===== config.mk =====
export PLATFORM = ihp-sg13g2
export DESIGN_NAME = vending_ctrl_n
export DESIGN_NICKNAME = d
export VERILOG_FILES = /design/src/rtl/vending_ctrl_n.sv
export SDC_FILE = /design/constraint.sdc
export NUM_CORES = 1
export LEC_CHECK = 0
export BUFFER_PORTS_ARGS = -buffer_cell sg13g2_buf_2
export CAP_MARGIN = 10
export CORE_MARGIN = 18
export CORE_UTILIZATION = 59
export DETAILED_ROUTE_END_ITERATION = 10
export PLACE_DENSITY = 0.85
export SETUP_SLACK_MARGIN = 0.5
export SLEW_MARGIN = 10
export SYNTH_ARGS = -nofsm -noshare
export SYNTH_HDL_FRONTEND = slang
export SYNTH_SLANG_ARGS = --single-unit

===== constraint.sdc =====
create_clock -name clk -period 1.64 [get_ports clk]
set_input_delay 0.328 -clock clk [delete_from_list [all_inputs] [get_ports clk]]
set_output_delay 0.328 -clock clk [all_outputs]
set_load 0.02 [all_outputs]

===== src/rtl/vending_ctrl_n.sv =====
// Multi-product vending controller: nickel/dime/quarter credit, common price,
// one-cycle dispense pulses and serial nickel change return.
module vending_ctrl_n #(
    parameter int NUM_ITEMS  = 2,
    parameter int PRICE      = 10,
    parameter int MAX_CREDIT = 20,
    parameter int CREDIT_W   = 6
) (
    input  logic                 clk,
    input  logic                 reset,
    input  logic                 nickel,
    input  logic                 dime,
    input  logic                 quarter,
    input  logic [NUM_ITEMS-1:0] select,
    input  logic                 cancel,
    output logic [NUM_ITEMS-1:0] give,
    output logic                 change_nickel,
    output logic                 coin_reject,
    output logic [CREDIT_W-1:0]  credit,
    output logic                 busy
);

    localparam int IDX_W = (NUM_ITEMS > 1) ? $clog2(NUM_ITEMS) : 1;

    typedef enum logic [1:0] {
        IDLE,
        VEND,
        CHANGE
    } state_t;

    state_t               r_state;
    logic                 r_nickel_q;
    logic                 r_dime_q;
    logic                 r_quarter_q;
    logic [IDX_W-1:0]     r_item;
    logic [CREDIT_W-1:0]  r_credit;
    logic [NUM_ITEMS-1:0] r_give;
    logic                 r_change;
    logic                 r_reject;
    logic                 r_busy;

    logic                 w_ev_n;
    logic                 w_ev_d;
    logic                 w_ev_q;
    logic [1:0]           w_num_ev;
    logic                 w_any_ev;
    logic [2:0]           w_coin_val;
    logic [CREDIT_W:0]    w_sum;
    logic                 w_fits;
    logic                 w_sel_ok;
    logic [IDX_W-1:0]     w_sel_idx;
    logic [NUM_ITEMS-1:0] w_item_oh;

    assign w_ev_n   = nickel & ~r_nickel_q;
    assign w_ev_d   = dime & ~r_dime_q;
    assign w_ev_q   = quarter & ~r_quarter_q;
    assign w_num_ev = {1'b0, w_ev_n} + {1'b0, w_ev_d} + {1'b0, w_ev_q};
    assign w_any_ev = w_ev_n | w_ev_d | w_ev_q;

    // Value only matters when exactly one coin event is present.
    assign w_coin_val = w_ev_q ? 3'd5 : (w_ev_d ? 3'd2 : (w_ev_n ? 3'd1 : 3'd0));

    // One extra bit so an overflowing coin cannot wrap the comparison.
    assign w_sum  = {1'b0, r_credit} + (CREDIT_W+1)'(w_coin_val);
    assign w_fits = (w_sum <= (CREDIT_W+1)'(MAX_CREDIT));

    assign w_sel_ok = $onehot(select) && (r_credit >= CREDIT_W'(PRICE));

    always_comb begin
        w_sel_idx = '0;
        for (int i = 0; i < NUM_ITEMS; i++) begin
            if (select[i]) w_sel_idx = IDX_W'(i);
        end
    end

    always_comb begin
        w_item_oh = '0;
        for (int i = 0; i < NUM_ITEMS; i++) begin
            w_item_oh[i] = (r_item == IDX_W'(i));
        end
    end

    always_ff @(posedge clk) begin
        if (reset) begin
            r_state     <= IDLE;
            r_nickel_q  <= 1'b0;
            r_dime_q    <= 1'b0;
            r_quarter_q <= 1'b0;
            r_item      <= '0;
            r_credit    <= '0;
            r_give      <= '0;
            r_change    <= 1'b0;
            r_reject    <= 1'b0;
            r_busy      <= 1'b0;
        end else begin
            r_nickel_q  <= nickel;
            r_dime_q    <= dime;
            r_quarter_q <= quarter;
            r_give      <= '0;
            r_change    <= 1'b0;
            r_reject    <= 1'b0;
            unique case (r_state)
                IDLE: begin
                    if (cancel && (r_credit != '0)) begin
                        r_state  <= CHANGE;
                        r_busy   <= 1'b1;
                        r_reject <= w_any_ev;
                    end else if (w_sel_ok) begin
                        r_credit <= r_credit - CREDIT_W'(PRICE);
                        r_item   <= w_sel_idx;
                        r_state  <= VEND;
                        r_busy   <= 1'b1;
                        r_reject <= w_any_ev;
                    end else if (w_num_ev == 2'd1) begin
                        if (w_fits) r_credit <= w_sum[CREDIT_W-1:0];
                        else        r_reject <= 1'b1;
                    end else if (w_any_ev) begin
                        r_reject <= 1'b1;
                    end
                end
                VEND: begin
                    r_give   <= w_item_oh;
                    r_reject <= w_any_ev;
                    if (r_credit != '0) begin
                        r_state <= CHANGE;
                    end else begin
                        r_state <= IDLE;
                        r_busy  <= 1'b0;
                    end
                end
                CHANGE: begin
                    r_reject <= w_any_ev;
                    if (r_credit != '0) begin
                        r_change <= 1'b1;
                        r_credit <= r_credit - 1'b1;
                    end
                    // Last nickel leaves on the same edge credit hits zero.
                    if (r_credit <= CREDIT_W'(1)) begin
                        r_state <= IDLE;
                        r_busy  <= 1'b0;
                    end
                end
                default: begin
                    r_state <= IDLE;
                    r_busy  <= 1'b0;
                end
            endcase
        end
    end

    assign give          = r_give;
    assign change_nickel = r_change;
    assign coin_reject   = r_reject;
    assign credit        = r_credit;
    assign busy          = r_busy;

endmodule


---- Word level (Yosys, flattened, before mapping) ----
Index checks and enable logic that the tools add are counted.
word-level totals
  register bits after elaboration ......... 17
  input bits .............................. 8
operators by class
  equality and inequality tests ........... 11
  reduce and logical (&&, ||, !) cells .... 12
  bitwise logic cells ..................... 12
  $lt $le $gt $ge ......................... 3
  add/sub/neg operators ................... 6
  mux-type cells .......................... 27
operators by type and width
  cell                                                  number
  2-to-1 mux 6 bit                                      5
  2-to-1 mux 1 bit                                      12
  one-hot mux 6 bit (2 select lines)                    1
  2-to-1 mux 2 bit                                      5
  inequality test 3 bit (second input constant)         3
  inequality test 2 bit (second input constant)         4
  adder 6 x 3 -> 7 bit                                  1
  <= comparator 7 x 5 -> 1 bit (second input constant)  1
  NOT 1 bit                                             7
  equality test 2 x 1 -> 1 bit (second input constant)  3
  >= comparator 6 x 4 -> 1 bit (second input constant)  1
  <= comparator 6 x 1 -> 1 bit (second input constant)  1
  one-hot mux 2 bit (3 select lines)                    1
  AND reduction 3 bit                                   2
  nonzero test 6 bit                                    1
  OR reduction 2 bit                                    3
  subtractor 6 x 1 -> 6 bit (second input constant)     1
  subtractor 6 x 4 -> 6 bit (second input constant)     1
  AND reduction 5 bit                                   1
  adder 1 x 1 -> 2 bit                                  2
  AND 1 bit                                             3
  2-to-1 mux 3 bit                                      1
  one-hot mux 1 bit (3 select lines)                    1
  adder 2 x 1 -> 2 bit                                  1
  7 further kinds                                       9

---- Longest topological paths before layout ----
Gate-level depths: netlist of the first run.
  word-level depth ........................ 12
  depth in mapped cells ................... 8
  depth with buffers taken out ............ 6

---- Least setup slack after synthesis of the first run ----
No wires, ideal clock.
  path type ............................... register -> register
  from .................................... reg r_credit[2], in the netlist credit[2]
  to ...................................... reg r_credit[3], in the netlist credit[3]
  data required time ...................... 1.521 ns
  stages on the path, launching flop included .. 8
  arrival time ............................ 1.236 ns
  path slack .............................. 0.285 ns
  setup time .............................. 0.119 ns
  clock period less this slack ............ 1.355 ns
  path buffers ............................ 1
  cell sequence ........................... dfrbpq_1 > buf_16 > nor4_2 > nand2_2 > nand3_1 > nand4_1 > or4_1 > nand3_1
between the ends
  longest elaborated chain between the ends .. 6
  elaborated cells on any way between the ends .. 19
RTL lines
  element                                                       RTL line  text
  from (decl)                                                   36        logic [CREDIT_W-1:0] r_credit;
  from (signal assigned)                                        109       r_credit <= r_credit - CREDIT_W'(PRICE);
  from (signal assigned)                                        115       if (w_fits) r_credit <= w_sum[CREDIT_W-1:0];
  from (signal assigned)                                        135       r_credit <= r_credit - 1'b1;
  branches (longest 6 deep; another with adder 6 x 3 -> 7 bit)  -
Parallel ways; which one is timed is not known. The select of a mux whose other input is x is not followed.
A chain may end at the register's enable or synchronous reset.

---- Final worst setup path of the first run ----
  from .................................... reg r_credit[1], in the netlist credit[1]
  to ...................................... reg r_credit[0], in the netlist credit[0]
between the ends
  longest elaborated chain between the ends .. 5
  elaborated cells on any way between the ends .. 14
RTL lines
  element
  branches (longest 5 deep; another with adder 6 x 3 -> 7 bit)
Parallel ways; which one is timed is not known. The select of a mux whose other input is x is not followed.

==> metrics.txt, run 1 <==
Leakage=73.0 nW; final setup vio count=0; Die Wd=just over 100 um; Min Hold Slack=roughly 0.27 ns; crit end category=flop; period utilization=0.943; grt Metal4 use=0.0322; Synth top area share=0.316; Setup Crit Path Kind=reg -> reg; Clk pin slew, worst setup/hold paths=~0.090 ns; 1st-iter DRT viols=~320; RSZ-0062 raised after global routing=yes; YS warnings=1; residual DRC count=0; measured slew at the worst slew-check pin=between 0.2 and 0.3 ns; Mapped Area=2630 um2; Metal2 Track Usage GR=0.259; fin util=0.832; drt first pass iters=4; grt ovf=0; CTS Buf Count=5; XOR/XNOR Fraction of Synth Area=0.0221; sequential area share after synthesis=0.316; Placed Area=between 2000 and 3000 um2; Hold Crit Start=dime; post-synthesis mux area share=0.0138; final hold violations=0; Setup crit start=credit[1]; worst skew pair latency=roughly 0.21 ns; Metal2 WL=approximately 3.2 mm; final setup TNS=0 ns; CTS tree=built; Initial Util=0.618; ant diodes=0; buffer and inverter count on the worst path=2; grt Metal3 use=0.130; crit path DAT=around 1.6 ns; crit-path most repeated cell=buf_1; Site Rows=17; DR WL Metal4=1.93 mm; GP Congestion=roughly 0.53; GR peak layer=Metal2; dpl hpwl=~4.3 mm; startpoint types=flop; Routed Wire Length=around 8.4 mm; vias in the first global route=just under 2,000; Place WS=roughly 0.1 ns; total track usage=0.0996; hold crit path type=in -> reg; count of input and output buffers=18; Worst path top cell family by delay=compound AO/OA/AOI/OAI gates; die height=just over 100 um; max-fanout violation count=0; largest stage delay on the critical path=0.24 ns; DR vias/cell=~7.2; Yosys reg bits=17; CP Max Fanout=6; Synth cell types=35; CP Data Required Time=~1.7 ns; Max VDD drop=about 7 mV; routed length per instance=roughly 28 um; fin area=around 3500 um2; Area contributors post-synth=dfrbpq_1 32%, o21ai_1 6.5%, nor2_1 6.3%; Longest Clk Path Bufs=2; pin count of the biggest net entering global routing=9; status=complete, no violations; worst path cell trace=o21ai_1 -> a21oi_2 -> buf_1 -> buf_1 -> nor2_1 -> nor2b_2 -> a221oi_1 -> mux2_1; Synth-to-Final Area Change=34.5%; Post-Place Cells=around 240; Filler cells=approximately 150; root buf cell=buf_2; routed length on Metal3=approximately 3.2 mm; leading area contributor after synthesis=dfrbpq_1; maxcap violations=0; Pins Over Slew Limit=0; Hold Path Depth=2; f_max=around 650 MHz; die area=between 10,000 and 15,000 um2; core area=4260 um2; wire length of the first global-routing pass=roughly 12 mm; htree depth=2; Hold Buf Count CTS=0; Worst R2R Start=credit[1]; skew final=around 0.027 ns; Crit-path slowest cell=dfrbpq_2; worst r2r path cells=8; Slew headroom=0.894; largest family of logic cells by synthesized area=simple AND/OR/NAND/NOR gates; Overall Power=about 2.4 mW; PD cells=approximately 680 nW/um2; final cell count without fillers=between 300 and 400; Tmin final=around 1.5 ns; Setup WS post-layout=~0.094 ns; Final ANT Viol Nets=0; Clock Sinks=17; Top Ports=19; via count=between 2,000 and 2,500; post-synthesis simple-gate area fraction=0.376; antenna violations before repair=0; net total in the final layout=about 310; WP depth=8; n_taps=0; Synth Instances=~200; mean post-synth cell area=~13 um2; complex-gate fraction of the synthesized area=0.194; fraction of layout cells with a size suffix above 1=0.240
[timing repair]
| item | in CTS | in global routing |
|---|---|---|
| gates resized for setup | 27 | 13 |
| setup buffers | 37 | 16 |
| endpoints found under the hold margin | 0 | 0 |
| setup endpoints to repair | 10 | 9 |
| pin swaps | 30 | 12 |
[power breakdown]
group	internal [mW]	switching, mW	total (mW)
Sequential	0.697	0.0670	0.764
Clock	0.0667	0.119	0.186
Combinational	0.584	0.867	1.45
[final timing paths]
check	to	slack, ns
max	credit[0]	0.09
min	r_dime_q	0.27
max reg2reg	credit[0]	0.09
min reg2reg	give[0]	0.29
[routing by layer]
metal | part of all wire | vias to the layer above
Metal4 | 0.23 | 12
Metal1 | - | 917
Metal3 | 0.38 | 316
Metal2 | 0.39 | 956
Metal5 | 0.0021 | -
[cell type report]
cell class | count | area [um2] | share of cell area
Timing Repair Buffer | 92 | 760 | 0.215
Clock inverter | 3 | 16.3 | 0.00461
Sequential cell | 17 | 842 | 0.238
Inverter | 7 | 41.7 | 0.0118
Clock buffer | 5 | 45.4 | 0.0128
Tie cell | 17 | 123 | 0.0349
Multi-Input combinational cell | 163 | 1710 | 0.483
[synth_stat cells, drive strengths merged]
| cell | instances |
|---|---|
| buf | 14 |
| nor3 | 12 |
| inv | 7 |
| and3 | 1 |
| dfrbpq | 17 |
| a21o | 3 |
| nor2b | 8 |
| nand3 | 9 |
| nor2 | 24 |
| mux2 | 2 |
| or4 | 2 |
| xor2 | 1 |
| nand3b | 3 |
| nand4 | 8 |
| and4 | 2 |
| tiehi | 1 |
| or2 | 5 |
| and2 | 6 |
| nand2b | 8 |
| a22oi | 4 |
| o21ai | 19 |
| a221oi | 6 |
| nor4 | 5 |
| nand2 | 14 |
| a21oi | 18 |
| xnor2 | 3 |
[cells by family after synthesis]
| logic type | Yosys count |
|---|---|
| AOI/OAI and AO/OA | 50 |
| buffers and inverters | 21 |
| and+or+nand+nor | 107 |
| muxes | 2 |
| xor gates and xnor gates | 4 |
| DFF | 17 |
| other | 1 |
[cell usage in the layout (no fill, tap or decap), types with 4 or more instances in the layout]
cell type and instances:
buf_1 58, buf_2 35, nor2_1 23, o21ai_1 19, tiehi 17, nand2_1 13, dfrbpq_1 12, a21oi_1 10
nand3_1 9, a21oi_2 8, nand4_1 8, inv_1 8, nand2b_1 7, nor3_1 6, a221oi_1 6, nor3_2 6
and2_1 5, or2_1 5, nor2b_1 5, dfrbpq_2 5, a22oi_1 4
[sequential cells by signal, indices dropped and copies added, names as in the netlist]
register	flops
busy	1
change_nickel	1
coin_reject	1
credit	6
give	2
r_dime_q	1
r_item	1
r_nickel_q	1
r_quarter_q	1
r_state	2
Power figures use the tool's default switching activity.
==> inputs of run 2 (changes only) <==
Settings changed: CELL_PAD_IN_SITES_DETAIL_PLACEMENT from default to 1, CELL_PAD_IN_SITES_GLOBAL_PLACEMENT from default to 1, CORE_UTILIZATION 59 to 45.
==> run 2 against run 1 <==
Cell count up 1.3%; worst setup slack better by 0.051 ns; maximum frequency up 3.4%; clock power up 36%; largest cell class unchanged; non-clock buffer count up 4; global-route usage up 1.0 points.
==> metrics.txt, run 2 (synthesis gave the netlist of run 1 again) <==
maxcap violations=0; 1st-iter DRT viols=roughly 200; hold crit path type=reg -> reg; CP Max Fanout=7; drt first pass iters=4; Sequential Area=between 800 and 900 um2; antenna violations before repair=0; Clock Sinks=17; core area=roughly 5400 um2; ant diodes=0; n_taps=0; crit end category=flop; Max VDD drop=around 4.3 mV; Clk pin slew, worst setup/hold paths=approximately 0.050 ns; routed length per instance=roughly 35 um; CTS tree=built; final hold violations=0; htree depth=2; net total in the final layout=around 320; count of input and output buffers=18; Final ANT Viol Nets=0; Synth-to-Final Area Change=40.5%; final setup TNS=0 ns; wire length of the first global-routing pass=15.1 mm; pin count of the biggest net entering global routing=9; Setup Crit Path Kind=reg -> reg; root buf cell=buf_4; Leakage=roughly 92 nW; via count=approximately 2,200; most common cell after layout, fill and taps aside=buf_1; die area=12,700 um2; status=complete, no violations; die height=112 um; measured slew at the worst slew-check pin=around 0.26 ns; Slew headroom=0.897; CP Data Required Time=about 1.7 ns; Tmin final=between 1 and 1.5 ns; max-fanout violation count=0; Initial Util=0.483; Worst R2R Start=credit[1]; dpl hpwl=around 5.2 mm; Longest Clk Path Bufs=2; fraction of layout cells with a size suffix above 1=0.273; Routed Wire Length=10.9 mm; Pins Over Slew Limit=0; skew final=0.0123 ns; area of the multi-input gates=1700 um2; Top Ports=19; period utilization=0.912; grt ovf=0; residual DRC count=0; commonest non-fill, non-tap cells in the layout=52 x buf_1, 33 x buf_2, 22 x nor2_1, 19 x o21ai_1, 17 x tiehi; vias in the first global route=approximately 2,100; worst skew pair latency=approximately 0.2 ns; GP Congestion=~0.48; max reg flops=6; crit path DAT=about 1.5 ns; PD cells=around 720 nW/um2; DR vias/cell=between 7 and 8; CTS Buf Count=5; total track usage=0.110; f_max=roughly 670 MHz; RSZ-0062 raised after global routing=yes; Setup WS post-layout=roughly 0.14 ns; Place WS=between 0.05 and 0.06 ns; Setup crit start=credit[1]; Die Wd=between 100 and 150 um; Filler cells=a little over 400; final setup vio count=0; Hold Crit Start=r_item; startpoint types=flop; Site Rows=19
[run 2: layout make-up]
class / count / area share
multi-input combinational: 163 / 0.460
clock inverter: 3 / 0.00442
tie: 17 / 0.0334
sequential: 17 / 0.228
clock buffer: 5 / 0.0196
timing repair buffer: 96 / 0.243
inverter: 7 / 0.0113
[run 2: routing by layer]
layer	up-vias	GRT usage	wire, um
Metal5	-	0	122
Metal4	10	0.0255	1700
Metal3	211	0.139	3900
Metal2	1039	0.300	5170
Metal1	930	-	-
[run 2: where the power goes]
group	internal, mW	switching [mW]	total (mW)
combinational	0.669	0.963	1.63
sequential	0.702	0.0825	0.785
clock	0.118	0.135	0.253
total	1.49	1.18	2.67
[run 2: path summary, 6_finish.rpt]
path | depth (start not counted) | end | slack (ns)
min | 1 | give[0] | 0.29
min reg2reg | 1 | give[0] | 0.29
max | 7 | credit[4] | 0.14
max reg2reg | 7 | credit[4] | 0.14
[run 2: critical path, cell delays in order (launching register included)]
cell,delay (ns)
dfrbpq_2,0.24
buf_8,0.10
buf_8,0.07
nor2_2,0.04
a221oi_1,0.24
and4_2,0.31
o21ai_1,0.13
a221oi_1,0.21
[run 2: per-stage QoR]
stage / cell area [um2] / util / cells / hold WS, ns / total power, mW
global placement: 2930 / 0.538 / 245 / 0.246 / 1.72
finish: 3700 / 0.679 / 308 / 0.287 / 2.67
detailed placement: 2930 / 0.538 / 245 / 0.255 / 1.78
global route: 3700 / 0.679 / 308 / 0.294 / 2.80
CTS: 3540 / 0.650 / 296 / 0.266 / 2.33
floorplan: 2810 / - / 218 / 0.237 / 1.55
[run 2: timing repair]
item | in CTS | in global routing
hold endpoints to repair | 0 | 0
pin swaps | 25 | 21
gates resized for setup | 38 | 13
setup endpoints to repair | 8 | 11
hold buffers | 0 | 0
setup buffers | 43 | 12
==> inputs of run 3 (changes only) <==
Settings changed: CORE_MARGIN 18 to default.
==> run 3 against run 2 <==
Global-route usage rose by 0.18 points; die area decreased by 1.8%; sequential power fell by 2%; sequential share of layout area decreased by 0.14 points; clock power fell by 4%; worst hold slack better by 0.00071 ns; cell count is 2.6% higher; critical path depth is 2 higher; sequential cell count unchanged; register-to-register slack worse by 0.05 ns; via count increased by 1.7%; power shrank 1.1%; largest cell class unchanged; largest power group unchanged.
==> metrics.txt, run 3 (synthesis gave the netlist of run 1 again) <==
fin area=between 3000 and 4000 um2; residual DRC count=0; hold crit path type=reg -> reg; vias in the first global route=2,086; Place WS=around 0.037 ns; buffer and inverter count on the worst path=3; routed length on Metal3=~4.1 mm; final setup TNS=0 ns; max-fanout violation count=0; net total in the final layout=approximately 320; worst r2r path cells=9; via count=approximately 2,200; GR peak layer=Metal2; 1st-iter DRT viols=around 270; Filler cells=~410; Die Wd=between 100 and 150 um; GP Congestion=roughly 0.47; Setup Crit Path Kind=reg -> reg; Final ANT Viol Nets=0; core area=5450 um2; Routed Wire Length=11.0 mm; worst path cell trace=nor4_2 -> buf_1 -> nand2_2 -> nand3_1 -> nand4_1 -> buf_2 -> buf_1 -> o21ai_1 -> nand3_1; status=complete, no violations; WP depth=9; crit path DAT=roughly 1.6 ns; maxcap violations=0; Synth-to-Final Area Change=41.6%; DR vias/cell=just over 7; r2r endpoint=credit[3]; root buf cell=buf_4; commonest non-fill, non-tap cells in the layout=65 x buf_1, 30 x buf_2, 22 x nor2_1, 19 x o21ai_1, 17 x tiehi; final setup vio count=0; worst skew pair latency=0.20 ns; measured slew at the worst slew-check pin=0.361 ns; most common cell after layout, fill and taps aside=buf_1; antenna violations before repair=0; Pins Over Slew Limit=0; Initial Util=0.483; n_taps=0; Hold Buf Count CTS=0; CTS Buf Count=5; PD cells=approximately 700 nW/um2; die height=about 110 um; die area=about 12,000 um2; worst reg-to-reg setup slack=a little under 0.1 ns; dpl hpwl=between 5 and 6 mm; count of input and output buffers=18; DR WL Metal4=1.69 mm; ant diodes=0; drt first pass iters=4; Clk pin slew, worst setup/hold paths=roughly 0.050 ns; max reg flops=6; Max VDD drop=around 6.2 mV; critical path capture point=credit[3]; skew final=0.0143 ns; Site Rows=19; routed length per instance=34.9 um; Longest Clk Path Bufs=2; RSZ-0062 raised after global routing=yes; Metal2 WL=about 5.3 mm; largest stage delay on the critical path=between 0.2 and 0.25 ns; fin util=0.685; Placed Area=2920 um2; htree depth=2; Crit-path slowest cell=dfrbpq_2; CP Max Fanout=4; Clock Sinks=17; Hold Crit Start=r_item; Leakage=slightly below 90 nW; CTS tree=built; Tmin final=1.54 ns; Slew headroom=0.856; total track usage=0.112; f_max=around 650 MHz; startpoint types=flop; period utilization=0.940; wire length of the first global-routing pass=roughly 15 mm; Hold Path Depth=1; Setup crit start=credit[3]; grt ovf=0; CP Data Required Time=~1.7 ns; Worst R2R Start=credit[3]; Top Ports=19; crit end category=flop; Metal2 Track Usage GR=0.300; grt Metal3 use=0.141; Worst path top cell family by delay=simple AND/OR/NAND/NOR gates; pin count of the biggest net entering global routing=9; Setup WS post-layout=about 0.098 ns; final hold violations=0; grt Metal4 use=0.0321; fraction of layout cells with a size suffix above 1=0.253
run 3: cell types whose count changed in the layout (fill, tap and decap cells not counted), sizes merged:
| cell | previous run | this run |
|---|---|---|
| buf | 101 | 109 |
run 3: stage by stage:
step | power [mW] | cells | hold slack [ns]
floorplan | 1.55 | 218 | 0.237
global placement | 1.73 | 244 | 0.254
detailed placement | 1.79 | 244 | 0.259
CTS | 2.26 | 301 | 0.269
global route | 2.77 | 316 | 0.294
finish | 2.64 | 316 | 0.287
run 3: area by class of cell:
class | count | area [um2] | share of cell area
Clock buffer | 5 | 72.6 | 0.0195
Sequential cell | 17 | 846 | 0.227
Timing Repair Buffer | 104 | 920 | 0.247
Clock inverter | 3 | 16.3 | 0.00438
Inverter | 7 | 41.7 | 0.0112
Tie cell | 17 | 123 | 0.0331
Multi-Input combinational cell | 163 | 1710 | 0.458
run 3: per-layer routing:
metal | vias to the layer above | part of all wire
Metal5 | - | 0.000091
Metal4 | 2 | 0.15
Metal3 | 196 | 0.37
Metal2 | 1087 | 0.48
Metal1 | 943 | -
run 3: worst min-delay path by stage:
stage               end  slack, ns
5_1_grt        r_dime_q       0.29
3_3_place_gp    give[0]       0.25
6_report        give[0]       0.29
3_5_place_dp    give[0]       0.26
4_1_cts         give[0]       0.27
2_1_floorplan   give[0]       0.24
run 3: report_power, final:
| group | internal, mW | total [mW] | switching [mW] |
|---|---|---|---|
| clock network | 0.118 | 0.242 | 0.124 |
| logic | 0.643 | 1.63 | 0.986 |
| registers | 0.704 | 0.771 | 0.0676 |
run 3: timing repair:
action / CTS / global route
hold endpoints to repair: 0 / 0
setup buffers: 49 / 15
pin swaps: 28 / 17
setup endpoints to repair: 9 / 10
resized for setup: 25 / 20
cloned: 0 / 0
